===== src/rtl/fpu_sequencer.sv =====
// In-order FP co-processor scheduler: queues CPU ops, issues to add/mul/trig, retires in request order.
// Latency: strobe -> unit start 2 cycles; unit done -> done output 2 cycles when oldest.
// Backpressure: cpu_hold while the command queue is full; strobes under hold are dropped.
module fpu_sequencer #(
    parameter int QDEPTH = 4,
    parameter int PTR_W  = 2
) (
    input  logic        clk,
    input  logic        n_rst,
    input  logic        op_strobe,
    input  logic [31:0] op1,
    input  logic [31:0] op2,
    input  logic [2:0]  op_sel,
    output logic        cpu_hold,
    output logic        err_opcode,
    output logic [31:0] unit_op1,
    output logic [31:0] unit_op2,
    output logic        sub_sel,
    output logic        add_start,
    output logic        mul_start,
    output logic        sine_start,
    input  logic        add_done,
    input  logic        mul_done,
    input  logic        sine_done,
    input  logic [31:0] add_result,
    input  logic [31:0] mul_result,
    input  logic [31:0] sine_result,
    input  logic [31:0] cosine_result,
    input  logic        add_overflow,
    input  logic        mul_overflow,
    output logic [31:0] result,
    output logic        done,
    output logic        overflow
);
    localparam int            CW     = PTR_W + 1;
    localparam logic [CW-1:0] FULL   = CW'(QDEPTH);
    localparam logic [1:0]    U_ADD  = 2'd0;
    localparam logic [1:0]    U_MUL  = 2'd1;
    localparam logic [1:0]    U_TRIG = 2'd2;

    typedef struct packed {
        logic [2:0]  sel;
        logic [31:0] a;
        logic [31:0] b;
    } cmd_t;

    typedef struct packed {
        logic [1:0] unit;
        logic       cos;
    } tag_t;

    cmd_t             cmd_q [QDEPTH];
    logic [PTR_W-1:0] wr_ptr, rd_ptr;
    logic [CW-1:0]    count, count_nxt;
    tag_t             ord_q [3];
    logic [1:0]       ord_wr, ord_rd, ord_cnt;
    logic [2:0]       busy, hold_vld, hold_ovf;   // bit index is the unit id
    logic [31:0]      hold_res [3];
    logic [31:0]      hold_cos;

    cmd_t       head;
    tag_t       ord_head;
    logic [1:0] head_unit;
    logic       enq, deq, ret;
    logic [2:0] cap, disp_mask, ret_mask;

    function automatic logic [1:0] inc3(input logic [1:0] p);
        return (p == 2'd2) ? 2'd0 : p + 2'd1;
    endfunction

    always_comb begin
        head     = cmd_q[rd_ptr];
        ord_head = ord_q[ord_rd];
        case (head.sel)
            3'b000, 3'b001: head_unit = U_ADD;
            3'b010:         head_unit = U_MUL;
            default:        head_unit = U_TRIG;
        endcase
        enq       = op_strobe && (op_sel <= 3'd4) && !cpu_hold;
        deq       = (count != '0) && !busy[head_unit] && (ord_cnt != 2'd3);
        ret       = (ord_cnt != 2'd0) && hold_vld[ord_head.unit];
        // a done pulse only counts for a unit that has an uncaptured op in flight
        cap       = {sine_done, mul_done, add_done} & busy & ~hold_vld;
        disp_mask = deq ? (3'b001 << head_unit) : 3'b000;
        ret_mask  = ret ? (3'b001 << ord_head.unit) : 3'b000;
        count_nxt = count + CW'(enq) - CW'(deq);
    end

    always_ff @(posedge clk) begin
        if (enq) cmd_q[wr_ptr] <= {op_sel, op1, op2};
    end

    always_ff @(posedge clk or negedge n_rst) begin
        if (!n_rst) begin
            wr_ptr     <= '0;
            rd_ptr     <= '0;
            count      <= '0;
            cpu_hold   <= 1'b0;
            err_opcode <= 1'b0;
            ord_wr     <= 2'd0;
            ord_rd     <= 2'd0;
            ord_cnt    <= 2'd0;
            for (int i = 0; i < 3; i++) begin
                ord_q[i]    <= '0;
                hold_res[i] <= '0;
            end
            hold_cos   <= '0;
            busy       <= '0;
            hold_vld   <= '0;
            hold_ovf   <= '0;
            unit_op1   <= '0;
            unit_op2   <= '0;
            sub_sel    <= 1'b0;
            add_start  <= 1'b0;
            mul_start  <= 1'b0;
            sine_start <= 1'b0;
            result     <= '0;
            done       <= 1'b0;
            overflow   <= 1'b0;
        end else begin
            err_opcode <= op_strobe && (op_sel > 3'd4);
            count      <= count_nxt;
            cpu_hold   <= (count_nxt == FULL);
            if (enq) wr_ptr <= wr_ptr + PTR_W'(1);

            add_start  <= deq && (head_unit == U_ADD);
            mul_start  <= deq && (head_unit == U_MUL);
            sine_start <= deq && (head_unit == U_TRIG);
            if (deq) begin
                rd_ptr        <= rd_ptr + PTR_W'(1);
                unit_op1      <= head.a;
                unit_op2      <= head.b;
                sub_sel       <= (head.sel == 3'b001);
                ord_q[ord_wr] <= {head_unit, head.sel == 3'b100};
                ord_wr        <= inc3(ord_wr);
            end

            done <= ret;
            if (ret) begin
                result   <= (ord_head.unit == U_TRIG && ord_head.cos) ? hold_cos
                                                                       : hold_res[ord_head.unit];
                overflow <= hold_ovf[ord_head.unit];
                ord_rd   <= inc3(ord_rd);
            end
            ord_cnt  <= ord_cnt + 2'(deq) - 2'(ret);
            // a unit stays reserved until its result has left, not merely finished
            busy     <= (busy | disp_mask) & ~ret_mask;
            hold_vld <= (hold_vld | cap) & ~ret_mask;

            if (cap[0]) begin
                hold_res[0] <= add_result;
                hold_ovf[0] <= add_overflow;
            end
            if (cap[1]) begin
                hold_res[1] <= mul_result;
                hold_ovf[1] <= mul_overflow;
            end
            if (cap[2]) begin
                hold_res[2] <= sine_result;
                hold_cos    <= cosine_result;
                hold_ovf[2] <= 1'b0;
            end
        end
    end
endmodule


===== config.mk =====
export PLATFORM = ihp-sg13g2
export DESIGN_NAME = fpu_sequencer
export DESIGN_NICKNAME = d
export VERILOG_FILES = /design/src/rtl/fpu_sequencer.sv
export SDC_FILE = /design/constraint.sdc
export NUM_CORES = 1
export LEC_CHECK = 0
export BUFFER_PORTS_ARGS = -buffer_cell sg13g2_buf_2
export CORE_ASPECT_RATIO = 1.75
export CORE_MARGIN = 18
export CORE_UTILIZATION = 45
export DETAILED_ROUTE_END_ITERATION = 6
export HOLD_SLACK_MARGIN = 0.1
export PLACE_DENSITY = 0.71
export SLEW_MARGIN = 30
export SYNTH_ARGS = -nofsm -noshare
export SYNTH_HDL_FRONTEND = slang
export SYNTH_SLANG_ARGS = --single-unit

===== constraint.sdc =====
create_clock -name clk -period 1.6 [get_ports clk]
set_clock_uncertainty 0.05 [all_clocks]
set_input_delay 0.16 -clock clk [delete_from_list [all_inputs] [get_ports clk]]
set_output_delay 0.16 -clock clk [all_outputs]
set_load 0.1 [all_outputs]

Yosys cells after proc, flatten, opt, wreduce, memory -nomap -nowiden
Memory sizes are Yosys's and may differ from the RTL's.
Cells that the tools add are included.
W data, S select, Z words.

operators by class
  add/subtract/negate cells = 8
  $mul = 0
  divide/modulo/power cells = 0
  $lt $le $gt $ge = 8
  eq/ne operators = 10
  shift-type cells = 2
  mux-type cells = 23
  bitwise logic cells = 11
  reduce and logical (&&, ||, !) cells = 18

operators by type and width
  cell                   count
  $mux W32               3
  $bmux W32 S2           1
  $mux W3                5
  $and A3 B3 Y3          4
  $logic_and A1 B1 Y1    11
  $bwmux W9              1
  $ge A3 B3 Y1 const B   3
  $not A2 Y3             3
  $add A2 B1 Y2 const B  4
  $eq A2 B2 Y1 const B   4
  $bmux W1 S2            3
  $bmux W3 S2            1
  $demux W3 S2           1
  $eq A3 B3 Y1 const B   2
  $lt A2 B3 Y1 const B   2
  $not A3 Y3             2
  $or A3 B3 Y3           2
  $shl A1 B2 Y3 const A  2
  $mux W1                5
  $mux W2                2
  $pmux W2 S2            1
  $add A3 B1 Y3          1
  $eq A3 B1 Y1 const B   1
  $eq A3 B2 Y1 const B   1
  other kinds (14)       15

word-level totals
  flip-flop bits (word level) = 262
  latch bits = 0
  bits in writable memories = 268
  memory bits (read-only) = 0
  input port bits = 203
  output and inout port bits = 104
  logic and storage cells = 112
  memories = 1

memories
  memory  words  width  rd ports  clocked after Yosys merged registers in  write ports  line  text
  cmd_q   4      67     1         0                                        1            52    cmd_t cmd_q [QDEPTH];

Longest topological paths before layout
Gate-level depths: netlist of run 1.
An unclocked memory read counts as a cell.

  word-level depth = 12
  gate-level depth with buffers = 11

Worst setup path after synthesis of run 1
No wires, ideal clock.

  kind = reg-to-reg
  start = register rd_ptr[1]
  end = register unit_op1[0]
  library setup time = 0.126 ns
  arrival time = 1.419 ns
  required time = 1.424 ns
  slack = 0.005 ns
  cell stages (with the launch flop) = 11
  path buffers = 5
  period minus slack after synthesis = 1.595 ns
  cell sequence = dfrbpq_1 -> buf_16 -> mux2_1 -> mux2_2 -> a21o_1 -> buf_4 -> a221oi_1 -> buf_8 -> buf_16 -> buf_8 -> mux2_1

on the way
  cells in the longest elaborated chain, start to end = 9
  elaborated cells on any way between the ends = 11
  classes of those cells = eq/ne (2); mux (3); reduce/logical (5); memory (1)

RTL lines
  item                                                     line  text
  start: declaration                                       53    logic [PTR_W-1:0] wr_ptr, rd_ptr;
  start signal: assignment                                 130   rd_ptr <= rd_ptr + PTR_W'(1);
  $mem_v2 Z4 W67 *                                         n/a
  $eq A3 B1 Y1 / $logic_not A3 Y1 (equally long branches)  74    case (head.sel)
  $reduce_or A2 Y1                                         74
  $pmux W2 S2                                              74
  $bmux W1 S2                                              80    deq = (count != '0) && !busy[head_unit] && (ord_cnt != 2'd3);
  $mux W1 (not written as such)                            80
  $logic_not A1 Y1                                         80
  $logic_and A1 B1 Y1 (2 in series)                        80
  end signal: assignment                                   131   unit_op1 <= head.a;
  end: declaration                                         16    output logic [31:0] unit_op1,

Every way passes the cells marked *; elsewhere a longest branch is shown, timed or not. The select of a mux whose other input is x is not followed.
A chain may end at the register's enable or synchronous reset.

Worst setup path after layout of run 1
  start = register rd_ptr[1]
  end = register unit_op1[21]

Same word-level chain as after synthesis.

==> metrics.txt, run 1 <==
run status=complete, but fails checks; failing checks=max-fanout violations, negative setup slack; max-slew violations=0; max-fanout violation count=1; largest net degree at the start of global routing=17; worst setup margin=-0.0187 ns; nets@finish=2746; Worst Path Required=1.75 ns; setup violators final=26; I/O pin cnt=307; WL per Instance=33.9 um; Hold Path Class=in2reg; Chip Height=440 um; Die Span X=267 um; GRT Residual Overflow=0; Starting DRT DRC Count=644; Critical Path AT=1.77 ns; clock latency at the later pin of the worst-skew pair=0.32 ns; Tmin final=1.62 ns; Vias/cell=5.96; layout cell share with drive strength beyond 1=0.211; antenna-violating nets left=0; Die ar.=117000 um^2; Synth top area share=0.620; sequential fraction of the synthesis area=0.620; Metal3 global-route usage=0.146; crit path launch type=register; core area=92100 um^2; routed vias=15200; clk slew on worst S/H paths=0.03 ns; P&R area growth vs syn=33.0%; dpl hpwl=64.0 mm; # DRC=0; Routed WL=86.6 mm; routability congestion estimate from global placement=0.568; worst slack, placed=-0.162 ns; Power Total=65700 uW; leak pwr=2.83 uW; Syn Inst Count=1548; critical path type=reg2reg; Worst VDD drop=15.7 mV; post-synthesis cell type count=32; CTS H-tree lvls=4; most used routing layer=Metal2; fin cells=2555; CTS Buffer Depth=3; Netlist Area Pre-Place=41900 um^2; Initial Util=0.455; Taps Inserted=0; Metal2 Track Usage GR=0.242; Tot GR Track Use=0.0949; Sink Count=530; first-pass GRT wire length=130 mm; vias in the first global route=16800; area leader, netlist=dfrbpq_1; DP Cell Count=2239; first drt pass iteration count=4; WL Metal3=37.2 mm; grt Metal4 use=0.000978; final worst path period share=1.01; RSZ-0062 raised after global routing=true; Post-Syn Area per Cell=27.1 um^2; CP endpoint kind=register; YS warnings=1; Port-buffer cells=306; Pwr Density=1180 nW/um^2; Synth Register Bits=530; Slew @ Worst Pin=0.451 ns; Area contributors post-synth=dfrbpq_1, mux2_1, mux4_1; Root Driver=buf_16; Filler cells=4117; Rows=106; DRT Metal2 WL=48.0 mm; Metal4 wire length=1.37 mm; crit-path max FO=8; Max-cap violations=0; Num CTS Buffers=84; CTS tree=built; ant diodes=0; Core Util, Final=0.605; fmax=0.618 GHz; ys flop type=dfrbpq_1; Final Hold Violating Endpoints=0; antenna violations before repair=1; max_slew headroom=0.820
-- registers in the layout, summed over array words and instances, names as in the netlist, 2 cells and up --
signal / flops
ord_wr: 2
unit_op2: 32
hold_cos: 32
result: 32
wr_ptr: 2
cmd_q: 268
hold_res: 96
ord_cnt: 2
hold_ovf: 2
rd_ptr: 2
hold_vld: 3
count: 3
ord_rd: 2
unit_op1: 32
ord_q: 9
busy: 3
-- power breakdown --
group | internal [uW] | switching, uW | total, uW
sequential | 27400 | 2510 | 29900
clock | 8880 | 4170 | 13100
combinational | 11700 | 11000 | 22800
-- per-stage QoR --
stage | setup TNS (ns) | cell area (um^2) | hold slack, ns
floorplan | 0 | 43800 | 0.194
global placement | -1.06 | 47600 | 0.230
detailed placement | -6.60 | 47600 | 0.235
CTS | 0 | 55400 | 0.136
global route | -6.34 | 55700 | 0.170
finish | -0.181 | 55700 | 0.192
-- worst paths after layout --
check / from / to / slack (ns) / depth (start not counted)
worst max-delay path: rd_ptr[1] / unit_op1[21] / -0.02 / 9
worst min-delay path: op_strobe / wr_ptr[0] / 0.19 / 4
worst max register to register: rd_ptr[1] / unit_op1[21] / -0.02 / 9
worst min register to register: sub_sel / sub_sel / 0.24 / 2
max in group asynchronous: n_rst / hold_res[78] / 0.79 / 4
min in group asynchronous: n_rst / unit_op2[28] / 0.26 / 2
-- area by class of cell --
cell class,instances,area [um^2],area share
flip-flops and latches,530,26000,0.466
multi-input cells,810,14000,0.251
repair buffers,764,8950,0.161
clock buffers,98,4450,0.0798
tie cells,268,1950,0.0349
inverters,85,463,0.00830
-- cells in the mapped netlist (2+ instances only) --
library cell and number:
and2_1 7, buf_16 2, buf_1 47, mux2_1 479, nor2_1 8, nand4_1 6
a22oi_1 8, buf_8 23, a21oi_1 36, a221oi_1 33, inv_1 85, nor2b_1 5
xnor2_1 8, mux4_1 66, nor3_1 10, nand3_1 8, a21o_1 35, nand2b_1 5
dfrbpq_1 530, buf_4 18, nand2_1 45, o21ai_1 43, buf_2 32
-- worst max-delay path, stage by stage (launching register included) --
cell	delay, ns
dfrbpq_2	0.20
mux2_1	0.18
mux2_2	0.15
a21o_1	0.13
a221oi_1	0.18
buf_2	0.16
buf_16	0.10
buf_8	0.09
buf_16	0.08
mux2_1	0.15
-- routing by layer --
metal / share of wire / vias to the layer above
Metal5: 0.00020 / -
Metal4: 0.016 / 2
Metal3: 0.43 / 237
Metal2: 0.55 / 7170
Metal1: - / 7817
-- placed cells by master, fill, tap and decap left out, drive strengths merged --
master / n
buf: 661
a221oi: 33
xor2: 1
and2: 7
nand3: 8
mux4: 66
mux2: 480
nor3: 10
nand2b: 5
nand2: 46
tiehi: 268
a22oi: 8
or3: 1
dfrbpq: 530
and3: 1
o21ai: 43
nor2: 8
a21o: 35
and4: 1
nand3b: 1
inv: 85
xnor2: 8
nor2b: 5
a21oi: 36
dlygate4sd3: 201
nand4: 6
or4: 1
-- timing repair --
item / in CTS / in global routing
hold endpoints to repair: 401 / 0
hold buffers: 201 / 0
resized for setup: 12 / 31
endpoints found under the setup margin: 69 / 126
pin swaps: 2 / 6
gates cloned: 0 / 0
setup buffers: 3 / 14
-- logic make-up (layout without fill, tap and decap cells) --
| family | after synthesis | after routing | synth area share |
|---|---|---|---|
| muxes | 546 | 546 | 0.268 |
| DFF | 530 | 530 | 0.620 |
| buffers and inverters | 207 | 947 | 0.0475 |
| AOI/OAI and AO/OA | 155 | 155 | 0.0412 |
| and+or+nand+nor | 100 | 100 | 0.0202 |
| xor gates and xnor gates | 9 | 9 | 0.00312 |
| other | 1 | 268 | 0.000173 |
Note: power is estimated with default switching activity, not from simulation.
==> run 2: changes to the inputs <==
--- a/config.mk
+++ b/config.mk
@@ -16,3 +16,4 @@
 export SYNTH_ARGS = -nofsm -noshare
 export SYNTH_HDL_FRONTEND = slang
 export SYNTH_SLANG_ARGS = --single-unit
+export TNS_END_PERCENT = 20
==> metrics.txt, run 2 (synthesized netlist as in run 1, its figures left out) <==
run status=complete, but fails checks; failing checks=max-fanout violations; Biggest register=cmd_q; antenna violations before repair=1; max-fanout violation count=1; Chip Height=440 um; dpl hpwl=64.0 mm; Final Instance Area=55500 um^2; hold endpoint=wr_ptr[0]; Tot GR Track Use=0.0949; Root Driver=buf_16; commonest cells after routing, fill and taps aside=dfrbpq_1, mux2_1, buf_2; Logic pwr share=0.338; first drt pass iteration count=4; Taps Inserted=0; reg2reg setup slack=0.01 ns; first-pass GRT wire length=130 mm; vias in the first global route=16800; setup violators final=0; Initial Util=0.455; Die ar.=117000 um^2; Cell Area, Placed=47600 um^2; cell-internal power=47400 uW; Worst Path Required=1.75 ns; Filler cells=4143; Port-buffer cells=306; Max-cap violations=0; CTS tree=built; Starting DRT DRC Count=598; Critical Path AT=1.74 ns; Hold Path Class=in2reg; WL per Instance=33.9 um; Rows=106; Routed WL=86.3 mm; ant diodes=0; CP endpoint kind=register; CTS H-tree lvls=4; Top Registers=cmd_q: 268 flops, hold_res: 96 flops; Critical Path Max Stage Delay=0.20 ns; min-delay src=op_strobe; nets@finish=2738; crit path launch type=register; Flop pwr share=0.461; critical path type=reg2reg; launch point of the worst reg-to-reg path=rd_ptr[1]; crit-path max FO=8; Sw Ratio=0.270; leak pwr=2.84 uW; # DRC=0; Hold Slack=0.184 ns; Vias/cell=5.97; P&R area growth vs syn=32.5%; Final Hold Violating Endpoints=0; Die Span X=267 um; commonest non-fill, non-tap cell in the layout=dfrbpq_1; max-slew violations=0; CTS Buffer Depth=3; worst setup margin=0.0114 ns; TNS Setup=0 ns; largest net degree at the start of global routing=17; number of flip-flops in the largest register=268; Sink Count=530; routability congestion estimate from global placement=0.568; Num CTS Buffers=84; clock latency at the later pin of the worst-skew pair=0.32 ns; Pwr Density=1170 nW/um^2; layout cell share with drive strength beyond 1=0.211; final worst path period share=0.993; r2r endpoint=unit_op2[30]; Tmin final=1.59 ns; CP cell instances=mux2_1 -> mux2_2 -> a21o_1 -> a221oi_1 -> buf_2 -> buf_8 -> buf_8 -> buf_2 -> mux2_1; core area=92100 um^2; max_slew headroom=0.821; clock share of power=0.201; hold path cells=4; fmax=0.629 GHz; Slew @ Worst Pin=0.449 ns; RSZ-0062 raised after global routing=true; routed vias=15200; antenna-violating nets left=0; worst slack, placed=-0.162 ns; clk slew on worst S/H paths=0.03 ns; R2R cell count=9; Sw Pwr=17500 uW; slowest CP cell=dfrbpq_2; I/O pin cnt=307; Worst VDD drop=16.5 mV; GRT Residual Overflow=0
run 2: cell count changes in the layout (fill, tap and decap cells not counted), sizes merged:
cell  previous run  this run
buf            661       653
run 2: final cells by class:
cell class,count,area [um^2],area share
timing repair buffer,756,8720,0.157
sequential,530,26000,0.468
clock buffer,98,4450,0.0801
inverter,85,463,0.00834
multi-input combinational,810,14000,0.252
tie,268,1950,0.0350
run 2: worst max-delay path: cells and delay by family (launching register included):
family	cells	cell delay, ns
AO/OA/AOI/OAI	2	0.29
buffers and inverters	4	0.41
flip-flops	1	0.20
multiplexers	3	0.50
run 2: worst max path at each step:
stage,startpoint,endpoint,slack [ns],cells after the start
floorplan,rd_ptr[1],unit_op1[0],0.005,10
global placement,rd_ptr[1],unit_op1[15],-0.06,7
detailed placement,op_sel[0],cmd_q[3][53],-0.16,9
CTS,ord_rd[0],result[27],-0.006,9
global route,rd_ptr[1],ord_q[7],-0.08,8
finish,rd_ptr[1],unit_op2[30],0.01,9
run 2: per-layer routing:
layer   track usage  up-vias  wire length [um]
Metal3        0.146      274             37200
Metal2        0.242     7120             47400
Metal5            0        -                31
Metal1            -     7795                 -
Metal4     0.000978        6              1630
run 2: power groups by stage:
stage               combinational, uW  sequential (uW)  clock, uW
floorplan                       13100            33000          0
global placement                20800            29800          0
detailed placement              21200            30000          0
CTS                             21700            29900      13100
global route                    23300            30400      13600
finish                          22000            29900      13000
run 2: metrics by stage:
| step | power (uW) | utilization | std cells |
|---|---|---|---|
| 5_1_grt | 67300 | 0.602 | 2547 |
| 2_1_floorplan | 46000 | - | 1815 |
| 3_5_place_dp | 51200 | 0.517 | 2239 |
| 3_3_place_gp | 50600 | 0.517 | 2238 |
| 6_report | 64900 | 0.602 | 2547 |
| 4_1_cts | 64800 | 0.601 | 2540 |
run 2: timing repair:
item                                    CTS  global route
hold buffers                            201             0
endpoints found under the setup margin   69           128
pin swaps                                 1             6
resized for setup                        14            19
setup buffers                             2             7
hold endpoints to repair                401             0
==> run 3: changes to the inputs <==
==> constraint.sdc (replaced) <==
create_clock -name clk -period 1.3 [get_ports clk]
set_clock_uncertainty 0.05 [all_clocks]
set_input_delay 0.13 -clock clk [delete_from_list [all_inputs] [get_ports clk]]
set_output_delay 0.13 -clock clk [all_outputs]
set_load 0.1 [all_outputs]
==> metrics.txt, run 3 (synthesized netlist as in run 1, its figures left out) <==
run status=complete, but fails checks; failing checks=max-fanout violations, negative setup slack; crit-path max FO=7; dpl hpwl=64.5 mm; critical path type=reg2reg; GRT Residual Overflow=0; Top Registers=cmd_q: 268 flops, hold_res: 96 flops; antenna-violating nets left=0; final worst path period share=1.21; WL per Instance=34.2 um; nets@finish=2815; Buf/Inv on CP=4; vias in the first global route=17200; Pwr Density=1460 nW/um^2; Flop pwr share=0.438; first drt pass iteration count=5; Rows=106; commonest cells after routing, fill and taps aside=dfrbpq_1, mux2_1, buf_2; family with the most delay on the worst path=multiplexers; Routed WL=89.8 mm; fmax=0.635 GHz; Slew @ Worst Pin=0.426 ns; Power Total=83900 uW; most used routing layer=Metal2; Tot GR Track Use=0.0986; Most common cell on crit path=buf_8; Worst VDD drop=28.0 mV; Hold Path Class=in2reg; Chip Height=440 um; Worst Path Required=1.45 ns; Max-cap violations=0; Sink Count=530; Metal3 global-route usage=0.148; setup violators final=120; Starting DRT DRC Count=825; max-slew violations=0; # DRC=0; Die Span X=267 um; number of flip-flops in the largest register=268; CP endpoint kind=register; max-fanout violation count=1; Tmin final=1.58 ns; first-pass GRT wire length=134 mm; layout cell share with drive strength beyond 1=0.232; grt Metal4 use=0.00243; Taps Inserted=0; CTS H-tree lvls=4; Root Driver=buf_16; DP Cell Count=2289; Logic pwr share=0.370; Final Instance Area=57500 um^2; I/O pin cnt=307; RSZ-0062 raised after global routing=true; cell-internal power=61300 uW; max_slew headroom=0.830; ant diodes=0; P&R area growth vs syn=37.2%; Critical Path Max Stage Delay=0.20 ns; antenna violations before repair=0; CTS tree=built; routability congestion estimate from global placement=0.564; leak pwr=2.76 uW; Metal2 Track Usage GR=0.256; fin cells=2624; Final Hold Violating Endpoints=0; worst setup margin=-0.275 ns; clock latency at the later pin of the worst-skew pair=0.32 ns; crit path launch type=register; largest net degree at the start of global routing=17; Vias/cell=5.98; Cell Area, Placed=48700 um^2; clk slew on worst S/H paths=0.02 ns; commonest non-fill, non-tap cell in the layout=dfrbpq_1; Port-buffer cells=306; slowest CP cell=dfrbpq_2; core area=92100 um^2; CP cell instances=mux2_1 -> mux2_2 -> a21o_1 -> a221oi_1 -> buf_2 -> buf_8 -> buf_8 -> buf_8 -> mux2_1; Sw Ratio=0.270; Biggest register=cmd_q; CTS Buffer Depth=3; routed vias=15700; Initial Util=0.455; clock share of power=0.192; Die ar.=117000 um^2; Critical Path AT=1.72 ns; Sw Pwr=22600 uW; Num CTS Buffers=84
[run 3: cell count changes in the layout (fill, tap and decap cells not counted), sizes merged]
cell / previous run / this run
dlygate4sd3: 201 / 202
buf: 653 / 729
[run 3: cell type report]
cell class / instances / area (um^2)
fillers: 4016 / 34600
flip-flops and latches: 530 / 26000
multi-input cells: 810 / 14000
repair buffers: 833 / 10600
clock buffers: 98 / 4450
tie cells: 268 / 1950
inverters: 85 / 468
[run 3: worst paths after layout]
kind                                start      endpoint  slack [ns]  cells after the start
worst max register to register  rd_ptr[1]   unit_op1[4]       -0.28                      9
min in group asynchronous           n_rst  hold_cos[26]        0.43                      2
worst max-delay path            rd_ptr[1]   unit_op1[4]       -0.28                      9
max in group asynchronous           n_rst  hold_res[95]        0.12                      6
worst min register to register    sub_sel       sub_sel        0.24                      2
worst min-delay path            sine_done  hold_cos[18]        0.20                      4
[run 3: worst min-delay path, stage by stage]
cell     delay, ns
buf_2         0.07
nand3_1       0.09
buf_8         0.12
mux2_1        0.10
[run 3: power groups by stage]
stage	clock (uW)	combinational [uW]	sequential, uW
2_1_floorplan	0	16100	40600
3_3_place_gp	0	26900	36600
3_5_place_dp	0	27400	36800
4_1_cts	16200	29300	36700
5_1_grt	16800	32800	37400
6_report	16100	31100	36700
[run 3: layer usage]
layer | vias to the layer above | wire, um
Metal2 | 7418 | 50000
Metal4 | 0 | 2140
Metal1 | 7941 | -
Metal3 | 336 | 37600
Metal5 | - | 0
[run 3: repair_timing]
item / 4_1_cts / 5_1_grt
pin swaps: 5 / 28
hold buffers: 202 / 0
setup buffers: 12 / 23
endpoints found under the setup margin: 123 / 295
hold endpoints to repair: 405 / 0
gates resized for setup: 27 / 62
[run 3: through the flow]
stage          worst slack (ns)  hold WS [ns]   util  TNS, ns
3_3_place_gp             -0.366         0.230  0.529   -48.30
5_1_grt                  -0.385         0.152  0.624   -39.09
3_5_place_dp             -0.372         0.230  0.529   -49.76
2_1_floorplan            -0.258         0.164      -   -39.24
6_report                 -0.275         0.201  0.624   -27.40
4_1_cts                  -0.258         0.134  0.617   -24.45
